### config.mk
export PLATFORM = ihp-sg13g2
export DESIGN_NAME = sreg_dreg_select_controller
export DESIGN_NICKNAME = d
export VERILOG_FILES = /design/src/rtl/sreg_dreg_select_controller_pkg.sv /design/src/rtl/sreg_dreg_select_controller_prefix_decode.sv /design/src/rtl/sreg_dreg_select_controller.sv
export SDC_FILE = /design/constraint.sdc
export NUM_CORES = 1
export LEC_CHECK = 0
export BUFFER_PORTS_ARGS = -buffer_cell sg13g2_buf_2
export CAP_MARGIN = 5
export CORE_UTILIZATION = 30
export DETAILED_ROUTE_END_ITERATION = 10
export PLACE_DENSITY = 0.58
export SYNTH_ARGS = -nofsm -noshare
export SYNTH_HDL_FRONTEND = slang
export SYNTH_SLANG_ARGS = --single-unit
### constraint.sdc
create_clock -name clk -period 1.4 [get_ports clk]
set_input_delay 0.14 -clock clk [delete_from_list [all_inputs] [get_ports clk]]
set_output_delay 0.14 -clock clk [all_outputs]
set_load 0.005 [all_outputs]
### src/rtl/sreg_dreg_select_controller_pkg.sv
// ---------------------------------------------------------------
// sreg_dreg_select_controller_pkg : shared opcodes, states, classes
// Revision: 1.0
// ---------------------------------------------------------------
`default_nettype none

package sreg_dreg_select_controller_pkg;

  localparam logic [3:0] OP_TO   = 4'h1;
  localparam logic [3:0] OP_WITH = 4'h2;
  localparam logic [3:0] OP_FROM = 4'hB;

  localparam logic [3:0] DEFAULT_REG = 4'd0;

  typedef enum logic [1:0] {
    ST_IDLE  = 2'd0,
    ST_ARMED = 2'd1,
    ST_BUSY  = 2'd2,
    ST_MOVE  = 2'd3
  } state_t;

  // Bit positions of the one-hot opcode class vector
  localparam int CLS_WITH  = 0;
  localparam int CLS_TO    = 1;
  localparam int CLS_FROM  = 2;
  localparam int CLS_MOVE  = 3;
  localparam int CLS_MOVES = 4;
  localparam int CLS_OTHER = 5;
  localparam int CLS_W     = 6;

endpackage

`default_nettype wire

### src/rtl/sreg_dreg_select_controller_prefix_decode.sv
// ---------------------------------------------------------------
// gsu_prefix_decode : opcode + B flag -> one-hot class and reg field
// Revision: 1.0
// ---------------------------------------------------------------
`default_nettype none

module gsu_prefix_decode
  import sreg_dreg_select_controller_pkg::*;
(
  input  logic              [7:0] opcode,
  input  logic                    b_flag,
  output logic       [CLS_W-1:0] cls,
  output logic              [3:0] n
);

  logic [3:0] hi;

  assign hi = opcode[7:4];
  assign n  = opcode[3:0];

  // With B set, TO and FROM encodings become MOVE and MOVES
  always_comb begin
    cls = '0;
    if (hi == OP_WITH)                 cls[CLS_WITH]  = 1'b1;
    else if (hi == OP_TO   && !b_flag) cls[CLS_TO]    = 1'b1;
    else if (hi == OP_FROM && !b_flag) cls[CLS_FROM]  = 1'b1;
    else if (hi == OP_TO)              cls[CLS_MOVE]  = 1'b1;
    else if (hi == OP_FROM)            cls[CLS_MOVES] = 1'b1;
    else                               cls[CLS_OTHER] = 1'b1;
  end

endmodule

`default_nettype wire

### src/rtl/sreg_dreg_select_controller.sv
// ---------------------------------------------------------------
// sreg_dreg_select_controller : GSU Sreg/Dreg prefix sequencing
// Revision: 1.0
// ---------------------------------------------------------------
`default_nettype none

module sreg_dreg_select_controller #(
  parameter logic [3:0] DEFAULT_REG = sreg_dreg_select_controller_pkg::DEFAULT_REG,
  parameter int         MOVE_CYCLES = 1
) (
  input  logic       clk,
  input  logic       reset,
  input  logic       ins_valid,
  output logic       ins_ready,
  input  logic [7:0] ins_opcode,
  input  logic       ins_done,
  output logic [3:0] ysel,
  output logic [3:0] zsel,
  output logic       b_flag,
  output logic       move_we,
  output logic       moves_flags,
  output logic       busy
);

  import sreg_dreg_select_controller_pkg::*;

  localparam logic [1:0] LAST = 2'(MOVE_CYCLES - 1);

  state_t           state, state_nxt;
  logic [3:0]       sreg, sreg_nxt, dreg, dreg_nxt;
  logic [3:0]       ysel_nxt, zsel_nxt;
  logic             b_nxt, we_nxt, mf_nxt;
  logic             is_moves, is_moves_nxt;
  logic [1:0]       cnt, cnt_nxt;
  logic             accept;
  logic [CLS_W-1:0] cls;
  logic [3:0]       n;

  assign accept = ins_valid && ins_ready;

  gsu_prefix_decode u_decode (
    .opcode (ins_opcode),
    .b_flag (b_flag),
    .cls    (cls),
    .n      (n)
  );

  always_comb begin
    state_nxt    = state;
    sreg_nxt     = sreg;
    dreg_nxt     = dreg;
    ysel_nxt     = ysel;
    zsel_nxt     = zsel;
    b_nxt        = b_flag;
    we_nxt       = 1'b0;
    mf_nxt       = 1'b0;
    is_moves_nxt = is_moves;
    cnt_nxt      = cnt;

    unique case (state)
      ST_IDLE, ST_ARMED: begin
        if (accept) begin
          unique case (1'b1)
            cls[CLS_WITH]: begin
              sreg_nxt  = n;
              dreg_nxt  = n;
              ysel_nxt  = n;
              zsel_nxt  = n;
              b_nxt     = 1'b1;
              state_nxt = ST_ARMED;
            end
            cls[CLS_TO]: begin
              dreg_nxt  = n;
              zsel_nxt  = n;
              state_nxt = ST_ARMED;
            end
            cls[CLS_FROM]: begin
              sreg_nxt  = n;
              ysel_nxt  = n;
              state_nxt = ST_ARMED;
            end
            cls[CLS_MOVE], cls[CLS_MOVES]: begin
              is_moves_nxt = cls[CLS_MOVES];
              ysel_nxt     = cls[CLS_MOVES] ? n : sreg;
              zsel_nxt     = cls[CLS_MOVES] ? dreg : n;
              cnt_nxt      = 2'd0;
              we_nxt       = (LAST == 2'd0);
              mf_nxt       = (LAST == 2'd0) && cls[CLS_MOVES];
              state_nxt    = ST_MOVE;
            end
            default: begin
              ysel_nxt  = sreg;
              zsel_nxt  = dreg;
              state_nxt = ST_BUSY;
            end
          endcase
        end
      end
      ST_BUSY: begin
        if (ins_done) state_nxt = ST_IDLE;
      end
      ST_MOVE: begin
        if (cnt == LAST) begin
          state_nxt = ST_IDLE;
        end else begin
          cnt_nxt = cnt + 2'd1;
          we_nxt  = ((cnt + 2'd1) == LAST);
          mf_nxt  = ((cnt + 2'd1) == LAST) && is_moves;
        end
      end
      default: state_nxt = ST_IDLE;
    endcase

    // Leaving BUSY or MOVE drops the whole prefix context
    if ((state == ST_BUSY || state == ST_MOVE) && state_nxt == ST_IDLE) begin
      sreg_nxt = DEFAULT_REG;
      dreg_nxt = DEFAULT_REG;
      ysel_nxt = DEFAULT_REG;
      zsel_nxt = DEFAULT_REG;
      b_nxt    = 1'b0;
    end
  end

  always_ff @(posedge clk or posedge reset) begin
    if (reset) begin
      state       <= ST_IDLE;
      sreg        <= DEFAULT_REG;
      dreg        <= DEFAULT_REG;
      ysel        <= DEFAULT_REG;
      zsel        <= DEFAULT_REG;
      b_flag      <= 1'b0;
      move_we     <= 1'b0;
      moves_flags <= 1'b0;
      busy        <= 1'b0;
      ins_ready   <= 1'b1;
      is_moves    <= 1'b0;
      cnt         <= 2'd0;
    end else begin
      state       <= state_nxt;
      sreg        <= sreg_nxt;
      dreg        <= dreg_nxt;
      ysel        <= ysel_nxt;
      zsel        <= zsel_nxt;
      b_flag      <= b_nxt;
      move_we     <= we_nxt;
      moves_flags <= mf_nxt;
      busy        <= (state_nxt == ST_BUSY) || (state_nxt == ST_MOVE);
      ins_ready   <= (state_nxt == ST_IDLE) || (state_nxt == ST_ARMED);
      is_moves    <= is_moves_nxt;
      cnt         <= cnt_nxt;
    end
  end

endmodule

`default_nettype wire
### ihp-sg13g2_excerpts/config.mk
# Some lines of ihp-sg13g2/config.mk
# The design's config.mk overrides what is set with ?=.
export DONT_USE_CELLS += \
sg13g2_lgcp_1 \
sg13g2_sighold \
sg13g2_slgcp_1 \
sg13g2_dfrbp_2
export CORE_MARGIN ?= 17.5
export PLACE_DENSITY ?= 0.65
export MIN_ROUTING_LAYER    ?= Metal2
export MAX_ROUTING_LAYER    ?= Metal5
### ihp-sg13g2_excerpts/tech.lef
# Some lines of ihp-sg13g2/lef/sg13g2_tech.lef
LAYER Metal1
  TYPE ROUTING ;
  DIRECTION HORIZONTAL ;
  PITCH 0.42 ;
  WIDTH 0.16 ;
END Metal1
LAYER Metal2
  TYPE ROUTING ;
  DIRECTION VERTICAL ;
  PITCH 0.48 ;
  WIDTH 0.20 ;
END Metal2
LAYER Metal3
  TYPE ROUTING ;
  DIRECTION HORIZONTAL ;
  PITCH 0.42 ;
  WIDTH 0.20 ;
END Metal3
LAYER Metal4
  TYPE ROUTING ;
  DIRECTION VERTICAL ;
  PITCH 0.48 ;
  WIDTH 0.20 ;
END Metal4
LAYER Metal5
  TYPE ROUTING ;
  DIRECTION HORIZONTAL ;
  PITCH 0.42 ;
  WIDTH 0.20 ;
END Metal5
# Some lines of ihp-sg13g2/lef/sg13g2_stdcell.lef
SITE CoreSite
  CLASS CORE ;
  SIZE 0.48 BY 3.78 ;
END CoreSite
### ihp-sg13g2_excerpts/setRC.tcl
# Some lines of ihp-sg13g2/setRC.tcl
# Resistance in kohm and capacitance in pF, per um of wire. Final timing uses extracted values instead.
set_layer_rc -layer Metal2 -resistance 2.53519E-03 -capacitance 1.69121E-04
set_layer_rc -layer Metal3 -resistance 1.54329E-03 -capacitance 1.82832E-04
set_layer_rc -layer Metal4 -resistance 6.31424E-04 -capacitance 1.66454E-04
set_layer_rc -layer Metal5 -resistance 6.84051E-04 -capacitance 8.57431E-05
set_wire_rc -signal -resistance 2.07259E-03 -capacitance 1.73072E-04
set_wire_rc -clock -resistance 2.48603E-03 -capacitance 1.44812E-04
### ihp-sg13g2_excerpts/cells.lib
/* An excerpt, not the whole library; the values are those that the flow read. Cells: for some kinds
   of gate, the type with the most total area after synthesis of run 1. It also covers part of the
   worst setup path after synthesis of run 1. Some of that path's arcs have their delay table, in
   full. Where several tables fit an arc's edges, the slowest sets its delay; tables that set no
   delay on this path are left out. Further tables are examples, with their first few index points
   only. Everything else is left out. */
/* ihp-sg13g2/lib/sg13g2_stdcell_typ_1p20V_25C.lib */
library (sg13g2_stdcell_typ_1p20V_25C) {
  delay_model : table_lookup;
  capacitive_load_unit (1,pf);
  leakage_power_unit : "1pW";
  time_unit : "1ns";
  voltage_unit : "1V";
  input_threshold_pct_fall : 50;
  input_threshold_pct_rise : 50;
  nom_temperature : 25;
  nom_voltage : 1.2;
  output_threshold_pct_fall : 50;
  output_threshold_pct_rise : 50;
  slew_lower_threshold_pct_fall : 20;
  slew_lower_threshold_pct_rise : 20;
  slew_upper_threshold_pct_fall : 80;
  slew_upper_threshold_pct_rise : 80;
  operating_conditions (sg13g2_stdcell_typ_1p20V_25C) {
    process : 1;
    temperature : 25;
    voltage : 1.2;
  }
  lu_table_template (TIMING_DELAY_7x7ds1) {
    variable_1 : input_net_transition;
    variable_2 : total_output_net_capacitance;
  }
  power_lut_template (passive_POWER_7x1ds1) {
    variable_1 : input_transition_time;
  }
  cell (sg13g2_a221oi_1) {
    area : 14.5152;
    pin (Y) {
      direction : "output";
      function : "!((A1*A2)+(B1*B2)+C1)";
      timing () {
        related_pin : "A2";
        timing_sense : negative_unate;
        timing_type : combinational;
        when : "(A1 * B1 * !B2 * !C1)";
        cell_rise (TIMING_DELAY_7x7ds1) {
          index_1 ("0.0186, 0.0966, 0.174, 0.3294, 0.6408, 1.263, 2.5074");
          index_2 ("0.001, 0.0234, 0.039, 0.0648, 0.108, 0.18, 0.3");
          values ( \
            "0.118621, 0.318279, 0.455509, 0.682144, 1.06126, 1.69295, 2.74547", \
            "0.148888, 0.349803, 0.48724, 0.714417, 1.09371, 1.72585, 2.77782", \
            "0.16945, 0.373222, 0.510878, 0.738071, 1.11769, 1.74922, 2.80309", \
            "0.200227, 0.415539, 0.554807, 0.782205, 1.16219, 1.79458, 2.84683", \
            "0.241427, 0.486626, 0.633852, 0.867223, 1.24912, 1.88153, 2.93511", \
            "0.2868, 0.592015, 0.759565, 1.01333, 1.41199, 2.05194, 3.10514", \
            "0.339234, 0.742133, 0.949066, 1.24206, 1.68704, 2.36914, 3.44898" \
          );
        }
      }
    }
    pin (A1) {
      direction : "input";
      capacitance : 0.00296655;
      rise_capacitance : 0.00294125;
      fall_capacitance : 0.00299185;
    }
    pin (A2) {
      direction : "input";
      capacitance : 0.00300247;
      rise_capacitance : 0.00305076;
      fall_capacitance : 0.00295419;
    }
    pin (B1) {
      direction : "input";
      capacitance : 0.00292453;
      rise_capacitance : 0.00291621;
      fall_capacitance : 0.00293285;
    }
    pin (B2) {
      direction : "input";
      capacitance : 0.00302059;
      rise_capacitance : 0.00308525;
      fall_capacitance : 0.00295594;
    }
    pin (C1) {
      direction : "input";
      capacitance : 0.0028559;
      rise_capacitance : 0.00293337;
      fall_capacitance : 0.00277843;
    }
  }
  cell (sg13g2_dfrbpq_1) {
    area : 48.9888;
    cell_leakage_power : 510.516;
    pin (Q) {
      direction : "output";
      function : "IQ";
      timing () {
        related_pin : "CLK";
        timing_sense : non_unate;
        timing_type : rising_edge;
        cell_fall (TIMING_DELAY_7x7ds1) {
          index_1 ("0.0186, 0.0966, 0.174, 0.3294, 0.6408, 1.263, 2.5074");
          index_2 ("0.001, 0.0234, 0.039, 0.0648, 0.108, 0.18, 0.3");
          values ( \
            "0.154285, 0.209118, 0.243731, 0.300859, 0.396453, 0.555453, 0.820278", \
            "0.191894, 0.246853, 0.281603, 0.338701, 0.434144, 0.593605, 0.857955", \
            "0.217177, 0.272107, 0.306819, 0.363899, 0.459339, 0.618299, 0.883161", \
            "0.253708, 0.308658, 0.343414, 0.400468, 0.495945, 0.654813, 0.919667", \
            "0.304544, 0.359502, 0.394272, 0.451322, 0.546755, 0.705678, 0.97054", \
            "0.373717, 0.428682, 0.463415, 0.520528, 0.615938, 0.774976, 1.03977", \
            "0.460282, 0.51517, 0.549932, 0.607023, 0.702482, 0.861511, 1.12629" \
          );
        }
      }
    }
    pin (CLK) {
      direction : "input";
      capacitance : 0.00276968;
      rise_capacitance : 0.00296935;
      fall_capacitance : 0.00253673;
      internal_power () {
        rise_power (passive_POWER_7x1ds1) {
          index_1 ("0.0186, 0.0966, 0.174");
          values ( \
            "0.0110468, 0.0106605, 0.0106869" \
          );
        }
      }
    }
    pin (D) {
      direction : "input";
      capacitance : 0.00141962;
      rise_capacitance : 0.00140953;
      fall_capacitance : 0.00142972;
    }
    pin (RESET_B) {
      direction : "input";
      capacitance : 0.00508666;
      rise_capacitance : 0.00509659;
      fall_capacitance : 0.00507838;
    }
    ff (IQ,IQN) {
      clear : "RESET_B'";
      clocked_on : "CLK";
      next_state : "D";
    }
  }
  cell (sg13g2_inv_1) {
    area : 5.4432;
    cell_leakage_power : 63.0032;
    pin (Y) {
      direction : "output";
      function : "!(A)";
    }
    pin (A) {
      direction : "input";
      capacitance : 0.00286745;
      rise_capacitance : 0.0029192;
      fall_capacitance : 0.00281571;
    }
  }
  cell (sg13g2_mux2_1) {
    area : 18.144;
    cell_leakage_power : 246.339;
    pin (X) {
      direction : "output";
      function : "(!S*A0)+(S*A1)";
    }
    pin (A0) {
      direction : "input";
      capacitance : 0.00278055;
      rise_capacitance : 0.00282301;
      fall_capacitance : 0.00273808;
    }
    pin (A1) {
      direction : "input";
      capacitance : 0.00288461;
      rise_capacitance : 0.0029269;
      fall_capacitance : 0.00284232;
    }
    pin (S) {
      direction : "input";
      capacitance : 0.00505031;
      rise_capacitance : 0.00509659;
      fall_capacitance : 0.00500403;
    }
  }
  cell (sg13g2_nand2_1) {
    area : 7.2576;
    cell_leakage_power : 81.2456;
    pin (Y) {
      direction : "output";
      function : "!(A*B)";
    }
    pin (A) {
      direction : "input";
      capacitance : 0.00288593;
      rise_capacitance : 0.00292764;
      fall_capacitance : 0.00284422;
    }
    pin (B) {
      direction : "input";
      capacitance : 0.00297812;
      rise_capacitance : 0.00309603;
      fall_capacitance : 0.0028602;
    }
  }
  cell (sg13g2_nor2_2) {
    area : 10.8864;
    pin (Y) {
      direction : "output";
      function : "!(A+B)";
      timing () {
        related_pin : "A";
        timing_sense : negative_unate;
        timing_type : combinational;
        cell_rise (TIMING_DELAY_7x7ds1) {
          index_1 ("0.0186, 0.0966, 0.174, 0.3294, 0.6408, 1.263, 2.5074");
          index_2 ("0.001, 0.0234, 0.039, 0.0648, 0.108, 0.18, 0.3");
          values ( \
            "0.0393946, 0.106203, 0.15156, 0.226241, 0.351065, 0.55913, 0.905332", \
            "0.0627281, 0.136898, 0.183051, 0.258155, 0.383367, 0.591488, 0.938075", \
            "0.0745904, 0.16073, 0.209575, 0.286174, 0.411712, 0.620061, 0.966714", \
            "0.0886413, 0.198483, 0.254663, 0.338018, 0.468399, 0.678387, 1.02547", \
            "0.103554, 0.253653, 0.325128, 0.424193, 0.570256, 0.792368, 1.14477", \
            "0.12346, 0.326083, 0.422011, 0.551189, 0.728166, 0.984079, 1.36435", \
            "0.151259, 0.4223, 0.551574, 0.725507, 0.961217, 1.27751, 1.72753" \
          );
        }
      }
    }
    pin (A) {
      direction : "input";
      capacitance : 0.00580332;
      rise_capacitance : 0.0057576;
      fall_capacitance : 0.00584904;
    }
    pin (B) {
      direction : "input";
      capacitance : 0.00560432;
      rise_capacitance : 0.00575112;
      fall_capacitance : 0.00545751;
    }
  }
  cell (sg13g2_o21ai_1) {
    area : 9.072;
    cell_leakage_power : 126.64;
    pin (Y) {
      direction : "output";
      function : "!((A1+A2)*B1)";
    }
    pin (A1) {
      direction : "input";
      capacitance : 0.00337155;
      rise_capacitance : 0.00346418;
      fall_capacitance : 0.00327892;
    }
    pin (A2) {
      direction : "input";
      capacitance : 0.0033406;
      rise_capacitance : 0.00352754;
      fall_capacitance : 0.00315366;
    }
    pin (B1) {
      direction : "input";
      capacitance : 0.00320963;
      rise_capacitance : 0.00329962;
      fall_capacitance : 0.00311964;
    }
  }
}
# Yosys cells after proc, flatten, opt, wreduce, memory -nomap -nowiden
# Index checks and enable logic that the tools add are counted.
[word_totals]
reg_bits = 26
inputBits = 12
output_inout_bits = 13
word_cells = 106
[classes]
add_sub_neg = 1
n_eq_ne = 14
muxes = 48
reduce_logical = 31
[ops]
columns = ["op", "count"]
rows = [
  ["4-bit two-way mux", 17],
  ["4-bit case mux with 3 select lines", 2],
  ["3-bit AND reduction", 6],
  ["1-bit two-way mux", 16],
  ["2-bit two-way mux", 7],
  ["2-bit nonzero test", 6],
  ["2-bit == test, second input constant", 4],
  ["2-bit logical NOT", 4],
  ["2-bit inequality test, second input constant", 4],
  ["2-bit case mux with 2 select lines", 2],
  ["2-bit OR reduction", 4],
  ["2-bit case mux with 3 select lines", 1],
  ["1-bit logical AND", 5],
  ["2-bit by 1-bit == test with 1-bit output, second input constant", 2],
  ["4-bit by 1-bit == test with 1-bit output, second input constant", 1],
  ["4-bit by 2-bit == test with 1-bit output, second input constant", 1],
  ["4-bit == test, second input constant", 1],
  ["1-bit case mux with 2 select lines", 2],
  ["4-bit AND reduction", 1],
  ["1-bit logical OR", 3],
  ["3-bit two-way mux", 1],
  ["3-bit OR reduction", 1],
  ["2-bit by 1-bit adder with 2-bit output, second input constant", 1],
  ["2-bit by 1-bit inequality test with 1-bit output, second input constant", 1],
  ["1-bit logical NOT", 1],
]

# Longest topological paths before layout
# Gate-level depths: netlist of run 1.
[depth]
ltp_word = 14
mapped_depth = 6
depth_no_buf = 5

# By module
# A second synthesis of run 1 with hierarchy kept.
[hier_totals]
cells_unflattened = 161
area_unflattened_um2 = 2552.5
[modules_own_cells]
columns = ["mod", "n_inst", "cells_per_inst", "area_each_um2", "seq_area_each_um2"]
rows = [
  ["sreg_dreg_select_controller", 1, 144, 2371.0, 1224.7],
  ["gsu_prefix_decode", 1, 17, 181.4, 0.0],
]

# Least setup slack after synthesis of run 1
# No wires, ideal clock.
[synth_path]
path_kind = "reg-to-reg"
start = "reg cnt[1]"
end = "reg zsel[1]"
setup_time_ns = 0.128
t_arrival_ns = 0.851
t_required_ns = 1.272
setup_slack_ns = 0.420
stages_incl_launch_ff = 6
path_buffers = 0
synth_period_minus_slack_ns = 0.980
cell_sequence = "dfrbpq_1 -> nor2_2 -> a21oi_2 -> a221oi_1 -> nand3_1 -> o21ai_1"
[synth_between]
elab_chain_cells = 7
elab_cells_between_ends = 10
classes_between = "eq/ne (1); mux (3); reduce/logical (6)"
[synth_rtl]
columns = ["element", "line", "rtl"]
rows = [
  ["from (decl)", "sreg_dreg_select_controller.sv:34", "logic [1:0] cnt, cnt_nxt;"],
  ["from (signal assigned)", "sreg_dreg_select_controller.sv:150", "cnt <= cnt_nxt;"],
  ["2-bit logical NOT *", "sreg_dreg_select_controller.sv:103", "if (cnt == LAST) begin"],
  ["2-bit two-way mux *", "sreg_dreg_select_controller.sv:103", ""],
  ["2-bit case mux with 3 select lines *", "sreg_dreg_select_controller.sv:60", "unique case (state)"],
  ["2-bit logical NOT *", "sreg_dreg_select_controller.sv:115", "if ((state == ST_BUSY || state == ST_MOVE) && state_nxt == ST_IDLE) begin"],
  ["1-bit logical AND *", "sreg_dreg_select_controller.sv:115", ""],
  ["2-bit inequality test (no source line) / 2-bit nonzero test (equally long branches)", "n/a", ""],
  ["3-bit AND reduction (no source line)", "n/a", ""],
  ["to (signal assigned)", "sreg_dreg_select_controller.sv:143", "zsel <= zsel_nxt;"],
  ["to (decl)", "sreg_dreg_select_controller.sv:18", "output logic [3:0] zsel,"],
]
# Every way passes the cells marked *; elsewhere a longest branch is shown, timed or not.
# A chain may end at the register's enable or synchronous reset.

# Final worst setup path of run 1
# Same ends and word-level chain as after synthesis.

# The excerpt's cells in the synthesized netlist of run 1
[synth_cells_by_type]
columns = ["lib_cell", "count", "area_um2"]
rows = [
  ["dfrbpq_1", 25, 1224.7],
  ["mux2_1", 12, 217.7],
  ["o21ai_1", 17, 154.2],
  ["nand2_1", 16, 116.1],
  ["inv_1", 20, 108.9],
  ["a221oi_1", 2, 29.0],
  ["nor2_2", 2, 21.8],
  ["other types (17)", 65, 629.6],
  ["total", 159, 2502.0],
]

# Slew, load and delay along the worst setup path after synthesis of run 1
# No wires, ideal clock.
[synth_path_start]
path_kind = "reg-to-reg"
launch_clock_arrival_ns = 0.0000
[synth_path_arcs]
columns = ["lib_cell", "pins", "edges", "input_slew_ns", "fanout", "load_cap_pF", "arc_delay_ns"]
rows = [
  ["dfrbpq_1", "CLK->Q", "rise->fall", 0.0000, 6, 0.0210, 0.1942],
  ["nor2_2", "A->Y", "fall->rise", 0.0718, 2, 0.0093, 0.0818],
  ["a21oi_2", "A2->Y", "rise->fall", 0.0638, 5, 0.0135, 0.0849],
  ["a221oi_1", "A2->Y", "fall->rise", 0.0712, 7, 0.0197, 0.3066],
  ["nand3_1", "B->Y", "rise->fall", 0.3114, 1, 0.0031, 0.1344],
  ["o21ai_1", "B1->Y", "fall->rise", 0.0888, 1, 0.0014, 0.0494],
]
[synth_capture]
t_arrival_ns = 0.8514
t_required_ns = 1.2716
setup_slack_ns = 0.4202

==> metrics.log, run 1 <==
[metrics] RSZ-0062 raised after global routing: no
[metrics] maximum root-to-sink buffer count: 2
[metrics] total power per unit cell area: 826 mW/mm²
[metrics] maximum vdd ir drop: 5980 µV
[metrics] Setup Viol. Count Final: 0
[metrics] Avg WL per Cell: 23.8 µm
[metrics] die outline area: 0.0160 mm²
[metrics] TritonCTS sink count: 25
[metrics] later-pin clock latency in the skew report: 0.20 ns
[metrics] Maximum Capacitance Violations: 0
[metrics] first-pass GRT wire length: 7.50 mm
[metrics] vertical die dimension: 126 µm
[metrics] Worst slew margin: 0.821
[metrics] worst setup skew after layout: 0.00595 ns
[metrics] Critical Path End Type: flip-flop
[metrics] most used flip-flop cell after synthesis: dfrbpq_1
[metrics] CTS H-tree depth: 2
[metrics] largest net degree at the start of global routing: 9
[metrics] Leak: 0.326 µW
[metrics] starting utilization of the core area: 0.317
[metrics] net count after synthesis: 171
[metrics] result of the run: complete, no violations
[metrics] antenna violation net count after detailed routing: 0
[metrics] area used by multi-input combinational logic: 0.00114 mm²
[metrics] Floorplan Core Area: 0.00789 mm²
[metrics] Worst Tran Pin Value: 0.448 ns
[metrics] routability-driven placement congestion ratio: 0.480
[metrics] most common cell in the netlist: dfrbpq_1
[metrics] largest fanout of any net on the critical path: 7
[metrics] number of iterations in the first detailed-routing pass: 4
[metrics] combinational fraction of design power: 0.265
[metrics] Clock Tree Root: buf_4
[metrics] WS Path Type: flip-flop to flip-flop
[metrics] top post-synthesis cells by area: dfrbpq_1 (49%), mux2_1 (8.7%), o21ai_1 (6.2%)
[metrics] post-detailed-placement cell area: 0.00274 mm²
[metrics] cell area after technology mapping: 0.00250 mm²
[metrics] cell type with the largest total area after synthesis: dfrbpq_1
[metrics] number of storage elements in the synthesis netlist: 25
[metrics] via count: 1150
[metrics] Final Routed Wirelength: 4.61 mm
[metrics] internal power: 1740 µW
[metrics] Post-Place Setup Slack: 0.206 ns
[metrics] Max Transition Viols Final: 0
[metrics] area share of the leading cell type in the synthesized netlist: 0.489
[metrics] Worst Hold Launch: ins_opcode[6]
[metrics] launch instance of the worst register-to-register path: cnt[1]$_DFFE_PP0P_
[metrics] Area growth syn-to-layout: 13.2%
[metrics] IO Count: 25
[metrics] total inserted antenna cells: 0
[metrics] Power, Total: 2340 µW
[metrics] post-cts repair resize count: 0
[metrics] area of all placed cells without fillers: 0.00283 mm²
[metrics] final global-route overflow total: 0
[metrics] floorplan die width: 126 µm
[metrics] timing-limited maximum frequency: 816 MHz
[metrics] Post-CTS Setup Inserts: 0
[metrics] part of the total power dissipated in the clock network: 0.127
[metrics] number of global-route vias before repair: 1207
[metrics] clock tree from TritonCTS: done
[metrics] worst hold path class: input pin to flip-flop
[metrics] Psw: 602 µW
[metrics] endpoint arrival time on the critical path: 1.29 ns
[metrics] final-layout fill cell count: 523
[metrics] cell types with the highest counts after synthesis: dfrbpq_1 (25), inv_1 (20), o21ai_1 (17)
[metrics] portion of total power attributed to sequential cells: 0.607
[metrics] pins over their fanout limit: 0
[metrics] warnings from Yosys: 1
[metrics] cell count after placement: 186
[metrics] Overall Global Routing Usage: 0.0430
[metrics] cell count after synthesis: 159
[metrics] Min Clock Period, post-route: 1.23 ns
[metrics] Critical Path Start: cnt[1]$_DFFE_PP0P_
[metrics] DR iter-0 viols: 74
[metrics] minimum setup slack in the final design: 0.175 ns
[metrics] post-synthesis area per instance: 15.7 µm²
[metrics] library cells used by synthesis: 24
[metrics] remaining routing DRC violations: 0
[metrics] site row count: 23
[metrics] period utilization: 0.875
[metrics] number of tap cells added at floorplan: 0
[metrics] Req. time, crit path: 1.46 ns
[metrics] clock edge transition at the registers on the reported setup and hold paths: 0.05 ns
[metrics] nature of the critical path startpoint: flip-flop
[metrics] average vias per placed instance: 5.93
[metrics] number of hold-slack violations in the final timing report: 0
[metrics] share of cells above drive strength 1: 0.175
[metrics] proportion of total power due to net switching: 0.257
[metrics] final instance count without filler cells: 194
[metrics] Register Area: 0.00122 mm²
[metrics] post-cts hold buffer count: 0
[metrics] TNS Setup: 0 ns
[metrics] post-detail-place hpwl: 3.58 mm
[metrics] count of buffers inserted at the top-level ports: 24
[metrics] post-synthesis sequential area ratio: 0.489
[metrics] net count reported at finish: 205
[metrics] antenna violations before repair: 0
[metrics] CTS buffer count: 5
cell usage in the layout (no fill, tap or decap), drive strengths merged:
master  Yosys  routed
nor3        7       7
mux2       12      12
nand4       1       1
nor4        4       4
and2        9       9
a21o        8       8
nor2b       3       3
a22oi       1       1
inv        20      23
o21ai      17      17
dfrbpq     25      25
nand2      16      16
buf         4      36
nor2       10      10
nand2b      6       6
xor2        2       2
nand3       7       7
a21oi       3       3
a221oi      2       2
or2         1       1
or3         1       1
path summary, 6_finish.rpt:
kind                                       end  slack [ns]  cells past startpoint
setup / recovery           zsel[1]$_DFFE_PP0P_        0.17                      5
hold / removal              state[0]$_DFF_PP0_        0.18                      4
setup reg to reg           zsel[1]$_DFFE_PP0P_        0.17                      5
hold reg to reg            dreg[0]$_DFFE_PP0P_        0.29                      2
max in group asynchronous  dreg[0]$_DFFE_PP0P_        0.84                      3
min in group asynchronous    move_we$_DFF_PP0_        0.24                      2
power by group through the flow:
stage	Sequential [µW]	Clock, µW	Combinational [µW]
2_1_floorplan	1400	0	426
3_3_place_gp	1430	0	625
3_5_place_dp	1440	0	627
4_1_cts	1420	308	629
5_1_grt	1450	335	707
6_report	1420	298	621
layer usage:
| layer | global-route usage | up-vias | routed length, µm |
|---|---|---|---|
| Metal1 | - | 623 | - |
| Metal2 | 0.113 | 514 | 2630 |
| Metal3 | 0.0649 | 13 | 1930 |
| Metal4 | 0 | 0 | 55 |
| Metal5 | 0 | - | 0 |
flip-flops by register name, indices dropped and copies added (netlist names):
register and flops:
b_flag 1, busy 1, cnt 2, dreg 4
ins_ready 1, is_moves 1, move_we 1, moves_flags 1
sreg 4, state 1, ysel 4, zsel 4
stage by stage:
step / utilization / hold WS [ns]
finish: 0.359 / 0.180
global route: 0.359 / 0.201
CTS: 0.359 / 0.182
detailed placement: 0.348 / 0.279
global placement: 0.348 / 0.275
floorplan: - / 0.262
kinds of logic (layout without fill, tap and decap cells):
group                  after synthesis  in the layout  synth area share
buffers and inverters               24             59            0.0558
XOR/XNOR                             2              2            0.0116
flip-flops                          25             25             0.489
AO/OA/AOI/OAI                       31             31             0.131
AND/OR/NAND/NOR                     65             65             0.225
multiplexers                        12             12            0.0870
critical path, cell delays in order, from the launching register on:
cell      delay (ns)
dfrbpq_1        0.23
nor2_2          0.10
a21oi_2         0.10
a221oi_1        0.42
nand3_1         0.18
o21ai_1         0.06
cell type report:
class	count	share of cell area
Inverter	20	0.0384
Clock inverter	3	0.00577
Sequential cell	25	0.432
Timing Repair Buffer	31	0.0961
Multi-Input combinational cell	110	0.402
Clock buffer	5	0.0256
Power figures use the tool's default switching activity.
==> run 2: changes to the inputs <==
--- a/config.mk
+++ b/config.mk
@@ -9,7 +9,7 @@
 export CAP_MARGIN = 5
 export CORE_UTILIZATION = 30
 export DETAILED_ROUTE_END_ITERATION = 10
-export PLACE_DENSITY = 0.58
+export PLACE_DENSITY = 0.6
 export SYNTH_ARGS = -nofsm -noshare
 export SYNTH_HDL_FRONTEND = slang
 export SYNTH_SLANG_ARGS = --single-unit
==> constraint.sdc (replaced) <==
create_clock -name clk -period 1 [get_ports clk]
set_input_delay 0.1 -clock clk [delete_from_list [all_inputs] [get_ports clk]]
set_output_delay 0.1 -clock clk [all_outputs]
set_load 0.005 [all_outputs]
==> run 2 against run 1 <==
Against the previous run: routed wire length rose by 5.1%; die area did not move; flip-flop and latch count did not move; sequential share of layout area fell by 2.9 points; clock skew rose by 0.0065 ns; cell area rose by 7.5%; clock-buffer cell count did not move; first-iteration DRC count fell by 49%; critical endpoint is now sreg[3]$_DFFE_PP0P_; via count rose by 5.1%; combinational power rose by 67%; non-clock buffer count rose by 23.
==> metrics.log, run 2 (same netlist as run 1, synthesis figures left out) <==
[metrics] FF-to-FF path depth: 5 (unchanged)
[metrics] clock tree from TritonCTS: done (unchanged)
[metrics] pins over their fanout limit: 0 (unchanged)
[metrics] number of iterations in the first detailed-routing pass: 4 (unchanged)
[metrics] cell type group with the largest total delay on the critical path: simple AND/OR/NAND/NOR gates (was compound AO/OA/AOI/OAI gates)
[metrics] largest fanout of any net on the critical path: 5 (was 7)
[metrics] RSZ-0062 raised after global routing: yes (was no)
[metrics] cell count of the worst hold path: 4 (unchanged)
[metrics] reg-to-reg endpoint: sreg[3]$_DFFE_PP0P_ (was zsel[1]$_DFFE_PP0P_)
[metrics] total inserted antenna cells: 0 (unchanged)
[metrics] end of the critical path: sreg[3]$_DFFE_PP0P_ (was zsel[1]$_DFFE_PP0P_)
[metrics] final global-route overflow total: 0 (unchanged)
[metrics] maximum root-to-sink buffer count: 2 (unchanged)
[metrics] launch instance of the worst register-to-register path: cnt[1]$_DFFE_PP0P_ (unchanged)
[metrics] antenna violations before repair: 0 (unchanged)
[metrics] Layout Utilization: 0.386 (was 0.359)
[metrics] nature of the critical path startpoint: flip-flop (unchanged)
[metrics] register-to-register path setup slack: 0.04 ns (was 0.17 ns)
[metrics] via count: 1209 (was 1150)
[metrics] Area growth syn-to-layout: 21.7% (was 13.2%)
[metrics] Max Transition Viols Final: 0 (unchanged)
[metrics] most used cells in the layout excluding fill and tap cells: buf_2 (32), inv_1 (23), dfrbpq_1 (23) (was buf_2 (26), dfrbpq_1 (25), inv_1 (23))
[metrics] later-pin clock latency in the skew report: 0.20 ns (about the same)
[metrics] first-pass GRT wire length: 7.80 mm (was 7.50 mm)
[metrics] worst setup skew after layout: 0.0124 ns (was 0.00595 ns)
[metrics] CTS buffer count: 5 (unchanged)
[metrics] Floorplan Core Area: 0.00789 mm² (unchanged)
[metrics] Req. time, crit path: 1.08 ns (was 1.46 ns)
[metrics] timing-limited maximum frequency: 1050 MHz (was 816 MHz)
[metrics] final-layout fill cell count: 527 (was 523)
[metrics] Worst slew margin: 0.919 (was 0.821)
[metrics] clock edge transition at the registers on the reported setup and hold paths: 0.06 ns (was 0.05 ns)
[metrics] most common cell after layout, fill and taps aside: buf_2 (unchanged)
[metrics] post-detail-place hpwl: 3.86 mm (was 3.58 mm)
[metrics] CTS H-tree depth: 2 (unchanged)
[metrics] number of hold-slack violations in the final timing report: 0 (unchanged)
[metrics] Maximum Capacitance Violations: 0 (unchanged)
[metrics] number of buffer and inverter stages on the critical path: 0 (unchanged)
[metrics] antenna violation net count after detailed routing: 0 (unchanged)
[metrics] TritonCTS sink count: 25 (unchanged)
[metrics] starting utilization of the core area: 0.317 (unchanged)
[metrics] largest net degree at the start of global routing: 9 (unchanged)
[metrics] DR iter-0 viols: 38 (was 74)
[metrics] site row count: 23 (unchanged)
[metrics] TNS Setup: 0 ns (unchanged)
[metrics] Final Routed Wirelength: 4.84 mm (was 4.61 mm)
[metrics] Avg WL per Cell: 22.3 µm (was 23.8 µm)
[metrics] net count reported at finish: 228 (was 205)
[metrics] Overall Global Routing Usage: 0.0442 (was 0.0430)
[metrics] routability-driven placement congestion ratio: 0.468 (was 0.480)
[metrics] Critical Path Start: cnt[1]$_DFFE_PP0P_ (unchanged)
[metrics] longest individual stage delay on the worst path: 0.21 ns (was 0.42 ns)
[metrics] Setup Viol. Count Final: 0 (unchanged)
[metrics] floorplan die width: 126 µm (unchanged)
[metrics] die outline area: 0.0160 mm² (unchanged)
[metrics] number of global-route vias before repair: 1324 (was 1207)
[metrics] Critical Path End Type: flip-flop (unchanged)
[metrics] WS Path Type: flip-flop to flip-flop (unchanged)
[metrics] endpoint arrival time on the critical path: 1.04 ns (was 1.29 ns)
[metrics] total stage count of the critical path: 5 (unchanged)
[metrics] Min Clock Period, post-route: 0.955 ns (was 1.23 ns)
[metrics] Worst Tran Pin Value: 0.204 ns (was 0.448 ns)
[metrics] remaining routing DRC violations: 0 (unchanged)
[metrics] average vias per placed instance: 5.57 (was 5.93)
[metrics] cell with the largest stage delay on the worst path: or3_1 (was a221oi_1)
[metrics] number of tap cells added at floorplan: 0 (unchanged)
[metrics] period utilization: 0.955 (was 0.875)
[metrics] Cell Chain, Critical Path: nor2_2 > a21oi_2 > and2_1 > or3_1 > a21o_1 (was nor2_2 > a21oi_2 > a221oi_1 > nand3_1 > o21ai_1)
[metrics] vertical die dimension: 126 µm (unchanged)
[metrics] total power per unit cell area: 1120 mW/mm² (was 826 mW/mm²)
[metrics] result of the run: complete, no violations (unchanged)
[metrics] share of cells above drive strength 1: 0.217 (was 0.175)
[metrics] maximum vdd ir drop: 9700 µV (was 5980 µV)
[metrics] worst hold path class: input pin to flip-flop (unchanged)
[metrics] Clock Tree Root: buf_4 (unchanged)
[metrics] Leak: 0.311 µW (was 0.326 µW)
[metrics] count of buffers inserted at the top-level ports: 24 (unchanged)
[metrics] IO Count: 25 (unchanged)
-- run 2: cell types whose count changed in the layout (fill, tap and decap cells not counted), moves of 2 or more --
cell      delta
buf_1       +15
buf_2        +6
buf_4        +2
dfrbpq_1     -2
dfrbpq_2     +2
nor3_1       -2
nor3_2       +2
-- run 2: worst min path at each step --
stage / end / slack (ns) / startpoint
after detailed placement: dreg[2]$_DFFE_PP0P_ / 0.28 / dreg[2]$_DFFE_PP0P_
after CTS: state[0]$_DFF_PP0_ / 0.13 / ins_opcode[6]
after floorplan: state[0]$_DFF_PP0_ / 0.23 / ins_opcode[6]
after global routing: state[0]$_DFF_PP0_ / 0.15 / ins_opcode[6]
final: state[0]$_DFF_PP0_ / 0.14 / ins_opcode[6]
after global placement: dreg[2]$_DFFE_PP0P_ / 0.27 / dreg[2]$_DFFE_PP0P_
-- run 2: area by class of cell --
class,count,area (µm²),area share
clock buffer,5,72.6,0.0238
clock inverter,3,16.3,0.00536
inverter,20,109,0.0358
multi-input combinational,110,1150,0.379
sequential,25,1230,0.403
timing repair buffer,54,464,0.153
-- run 2: report_power, final --
part           switching [µW]  internal [µW]
clock network             222            194
registers                 128           1820
logic                     537            501
total                     887           2520
-- run 2: through the flow --
stage | power [µW] | hold slack (ns) | setup slack [ns] | cell area, µm² | cells
floorplan | 2550 | 0.234 | 0.0202 | 2500 | 159
detailed placement | 2970 | 0.276 | -0.00114 | 2910 | 207
finish | 3410 | 0.135 | 0.0448 | 3040 | 217
global route | 3620 | 0.145 | -0.0281 | 3040 | 217
global placement | 2960 | 0.274 | 0.0276 | 2910 | 207
CTS | 3400 | 0.129 | 0.0240 | 3000 | 215
-- run 2: worst min-delay path: stages --
cell     delay [ns]
buf_2          0.07
nor3_1         0.05
o21ai_1        0.04
o21ai_1        0.04
-- run 2: layer usage --
layer | GRT usage | wire length [µm] | up-vias
Metal4 | 0 | 44 | 0
Metal2 | 0.111 | 2640 | 534
Metal3 | 0.0705 | 2160 | 6
Metal1 | - | - | 669
Metal5 | 0 | 0 | -
-- run 2: what timing repair did --
item	in CTS	in global routing
resized for setup	0	6
setup endpoints to repair	0	17
setup buffers	0	2
hold buffers	0	0
==> run 3: changes to the inputs <==
--- a/config.mk
+++ b/config.mk
@@ -7,6 +7,7 @@
 export LEC_CHECK = 0
 export BUFFER_PORTS_ARGS = -buffer_cell sg13g2_buf_2
 export CAP_MARGIN = 5
+export CORE_ASPECT_RATIO = 1.5
 export CORE_UTILIZATION = 30
 export DETAILED_ROUTE_END_ITERATION = 10
 export PLACE_DENSITY = 0.6
==> run 3 against run 2 <==
Against the previous run: final cell count shrank 0.92%; hold slack gained 0.0050 ns; core utilization down 0.47 points; flip-flop and latch count is the same; maximum frequency fell by 2.0%; worst setup slack worse by 0.020 ns; sequential power is essentially flat; critical path depth grew 2; combinational power barely moved; cell area up 1.5%; die area increased by 0.82%; non-clock buffer count fell by 2; largest cell class unchanged; largest power group unchanged.
==> metrics.log, run 3 (same netlist as run 1, synthesis figures left out) <==
[metrics] Final Routed Wirelength: 4.55 mm (was 4.84 mm)
[metrics] maximum root-to-sink buffer count: 2 (unchanged)
[metrics] launch instance of the worst register-to-register path: cnt[1]$_DFFE_PP0P_ (unchanged)
[metrics] Worst Tran Pin Value: 0.262 ns (was 0.204 ns)
[metrics] result of the run: complete, no violations (unchanged)
[metrics] share of cells above drive strength 1: 0.247 (was 0.217)
[metrics] Power, Total: 3440 µW (was 3410 µW)
[metrics] CTS H-tree depth: 2 (unchanged)
[metrics] average vias per placed instance: 5.68 (was 5.57)
[metrics] Hold WS: 0.140 ns (was 0.135 ns)
[metrics] via count: 1222 (was 1209)
[metrics] total inserted antenna cells: 0 (unchanged)
[metrics] clock edge transition at the registers on the reported setup and hold paths: 0.05 ns (was 0.06 ns)
[metrics] Req. time, crit path: 1.08 ns (about the same)
[metrics] number of hold-slack violations in the final timing report: 0 (unchanged)
[metrics] remaining routing DRC violations: 0 (unchanged)
[metrics] clock tree from TritonCTS: done (unchanged)
[metrics] Avg WL per Cell: 21.2 µm (was 22.3 µm)
[metrics] most common cell after layout, fill and taps aside: buf_2 (unchanged)
[metrics] vertical die dimension: 147 µm (was 126 µm)
[metrics] minimum setup slack in the final design: 0.0252 ns (was 0.0448 ns)
[metrics] Cell Chain, Critical Path: nor2_2 > a21oi_2 > buf_1 > nand2b_1 > buf_4 > and2_1 > a21o_1 (was nor2_2 > a21oi_2 > and2_1 > or3_1 > a21o_1)
[metrics] TNS Setup: 0 ns (unchanged)
[metrics] maximum vdd ir drop: 11200 µV (was 9700 µV)
[metrics] Overall Global Routing Usage: 0.0410 (was 0.0442)
[metrics] routability-driven placement congestion ratio: 0.467 (was 0.468)
[metrics] site row count: 29 (was 23)
[metrics] Setup Viol. Count Final: 0 (unchanged)
[metrics] Worst Hold Launch: ins_opcode[6] (unchanged)
[metrics] starting utilization of the core area: 0.309 (was 0.317)
[metrics] floorplan die width: 110 µm (was 126 µm)
[metrics] WS Path Type: flip-flop to flip-flop (unchanged)
[metrics] DR iter-0 viols: 49 (was 38)
[metrics] Max Transition Viols Final: 0 (unchanged)
[metrics] Post-Place Setup Slack: 0.00243 ns (was -0.00114 ns)
[metrics] longest individual stage delay on the worst path: 0.19 ns (was 0.21 ns)
[metrics] Critical Path Start: cnt[1]$_DFFE_PP0P_ (unchanged)
[metrics] worst setup skew after layout: 0.00463 ns (was 0.0124 ns)
[metrics] Critical Path End Type: flip-flop (unchanged)
[metrics] timing-limited maximum frequency: 1030 MHz (was 1050 MHz)
[metrics] total power per unit cell area: 1110 mW/mm² (was 1120 mW/mm²)
[metrics] IO Count: 25 (unchanged)
[metrics] Leak: 0.324 µW (was 0.311 µW)
[metrics] post-cts hold buffer count: 0 (unchanged)
[metrics] number of iterations in the first detailed-routing pass: 4 (unchanged)
[metrics] net count reported at finish: 226 (was 228)
[metrics] Clock Tree Root: buf_4 (unchanged)
[metrics] TritonCTS sink count: 25 (unchanged)
[metrics] final global-route overflow total: 0 (unchanged)
[metrics] nature of the critical path startpoint: flip-flop (unchanged)
[metrics] Min Clock Period, post-route: 0.975 ns (was 0.955 ns)
[metrics] largest net degree at the start of global routing: 9 (unchanged)
[metrics] number of tap cells added at floorplan: 0 (unchanged)
[metrics] Maximum Capacitance Violations: 0 (unchanged)
[metrics] largest fanout of any net on the critical path: 4 (was 5)
[metrics] period utilization: 0.975 (was 0.955)
[metrics] later-pin clock latency in the skew report: 0.19 ns (was 0.20 ns)
[metrics] endpoint arrival time on the critical path: 1.06 ns (was 1.04 ns)
[metrics] Floorplan Core Area: 0.00810 mm² (was 0.00789 mm²)
[metrics] antenna violations before repair: 0 (unchanged)
[metrics] worst hold path class: input pin to flip-flop (unchanged)
[metrics] number of global-route vias before repair: 1209 (was 1324)
[metrics] post-detail-place hpwl: 3.72 mm (was 3.86 mm)
[metrics] first-pass GRT wire length: 7.28 mm (was 7.80 mm)
[metrics] CTS buffer count: 5 (unchanged)
[metrics] most used cells in the layout excluding fill and tap cells: buf_2 (29), inv_1 (23), dfrbpq_1 (21) (was buf_2 (32), inv_1 (23), dfrbpq_1 (23))
[metrics] die outline area: 0.0161 mm² (was 0.0160 mm²)
[metrics] RSZ-0062 raised after global routing: yes (unchanged)
[metrics] cell with the largest stage delay on the worst path: dfrbpq_2 (was or3_1)
[metrics] count of buffers inserted at the top-level ports: 24 (unchanged)
[metrics] Area growth syn-to-layout: 23.5% (was 21.7%)
[metrics] pins over their fanout limit: 0 (unchanged)
[metrics] final-layout fill cell count: 541 (was 527)
[metrics] antenna violation net count after detailed routing: 0 (unchanged)
[metrics] Layout Utilization: 0.381 (was 0.386)
[metrics] Worst slew margin: 0.895 (was 0.919)
run 3: worst max-delay path: cells and delay by family (launching register included):
| family | cells | cell delay, ns |
|---|---|---|
| AO/OA/AOI/OAI | 2 | 0.20 |
| buffers and inverters | 2 | 0.20 |
| flip-flops | 1 | 0.19 |
| AND/OR/NAND/NOR | 3 | 0.27 |
run 3: area by class of cell:
cell class                 count  area (µm²)  share of cell area
multi-input combinational    110        1170               0.378
inverter                      20         109              0.0352
clock buffer                   5        72.6              0.0235
sequential                    25        1230               0.399
clock inverter                 3        16.3             0.00528
timing repair buffer          52         494               0.160
run 3: final timing paths:
kind	to	slack (ns)	cells past startpoint
worst max-delay path	sreg[1]$_DFFE_PP0P_	0.03	7
worst min-delay path	state[0]$_DFF_PP0_	0.14	4
min in group asynchronous	b_flag$_DFFE_PP0P_	0.33	2
max in group asynchronous	sreg[3]$_DFFE_PP0P_	0.55	3
worst max register to register	sreg[1]$_DFFE_PP0P_	0.03	7
worst min register to register	dreg[0]$_DFFE_PP0P_	0.29	2
run 3: repair_timing:
action	CTS	global route
hold endpoints to repair	0	0
setup endpoints to repair	0	18
setup buffers	0	3
resized for setup	0	12
run 3: power by group:
group	total, µW	switching (µW)	internal [µW]
logic	1060	525	534
registers	1970	133	1830
clock network	415	221	194
total	3440	879	2560
run 3: routing by layer:
layer | wire length (µm) | up-vias | GRT usage
Metal1 | - | 667 | -
Metal2 | 2780 | 532 | 0.123
Metal3 | 1630 | 23 | 0.0514
Metal4 | 139 | 0 | 0
Metal5 | 0 | - | 0
run 3: through the flow:
stage	instance area (µm²)	std cells
final	3090	215
after floorplan	2500	159
after global placement	2940	204
after global routing	3090	215
after CTS	3030	212
after detailed placement	2940	204
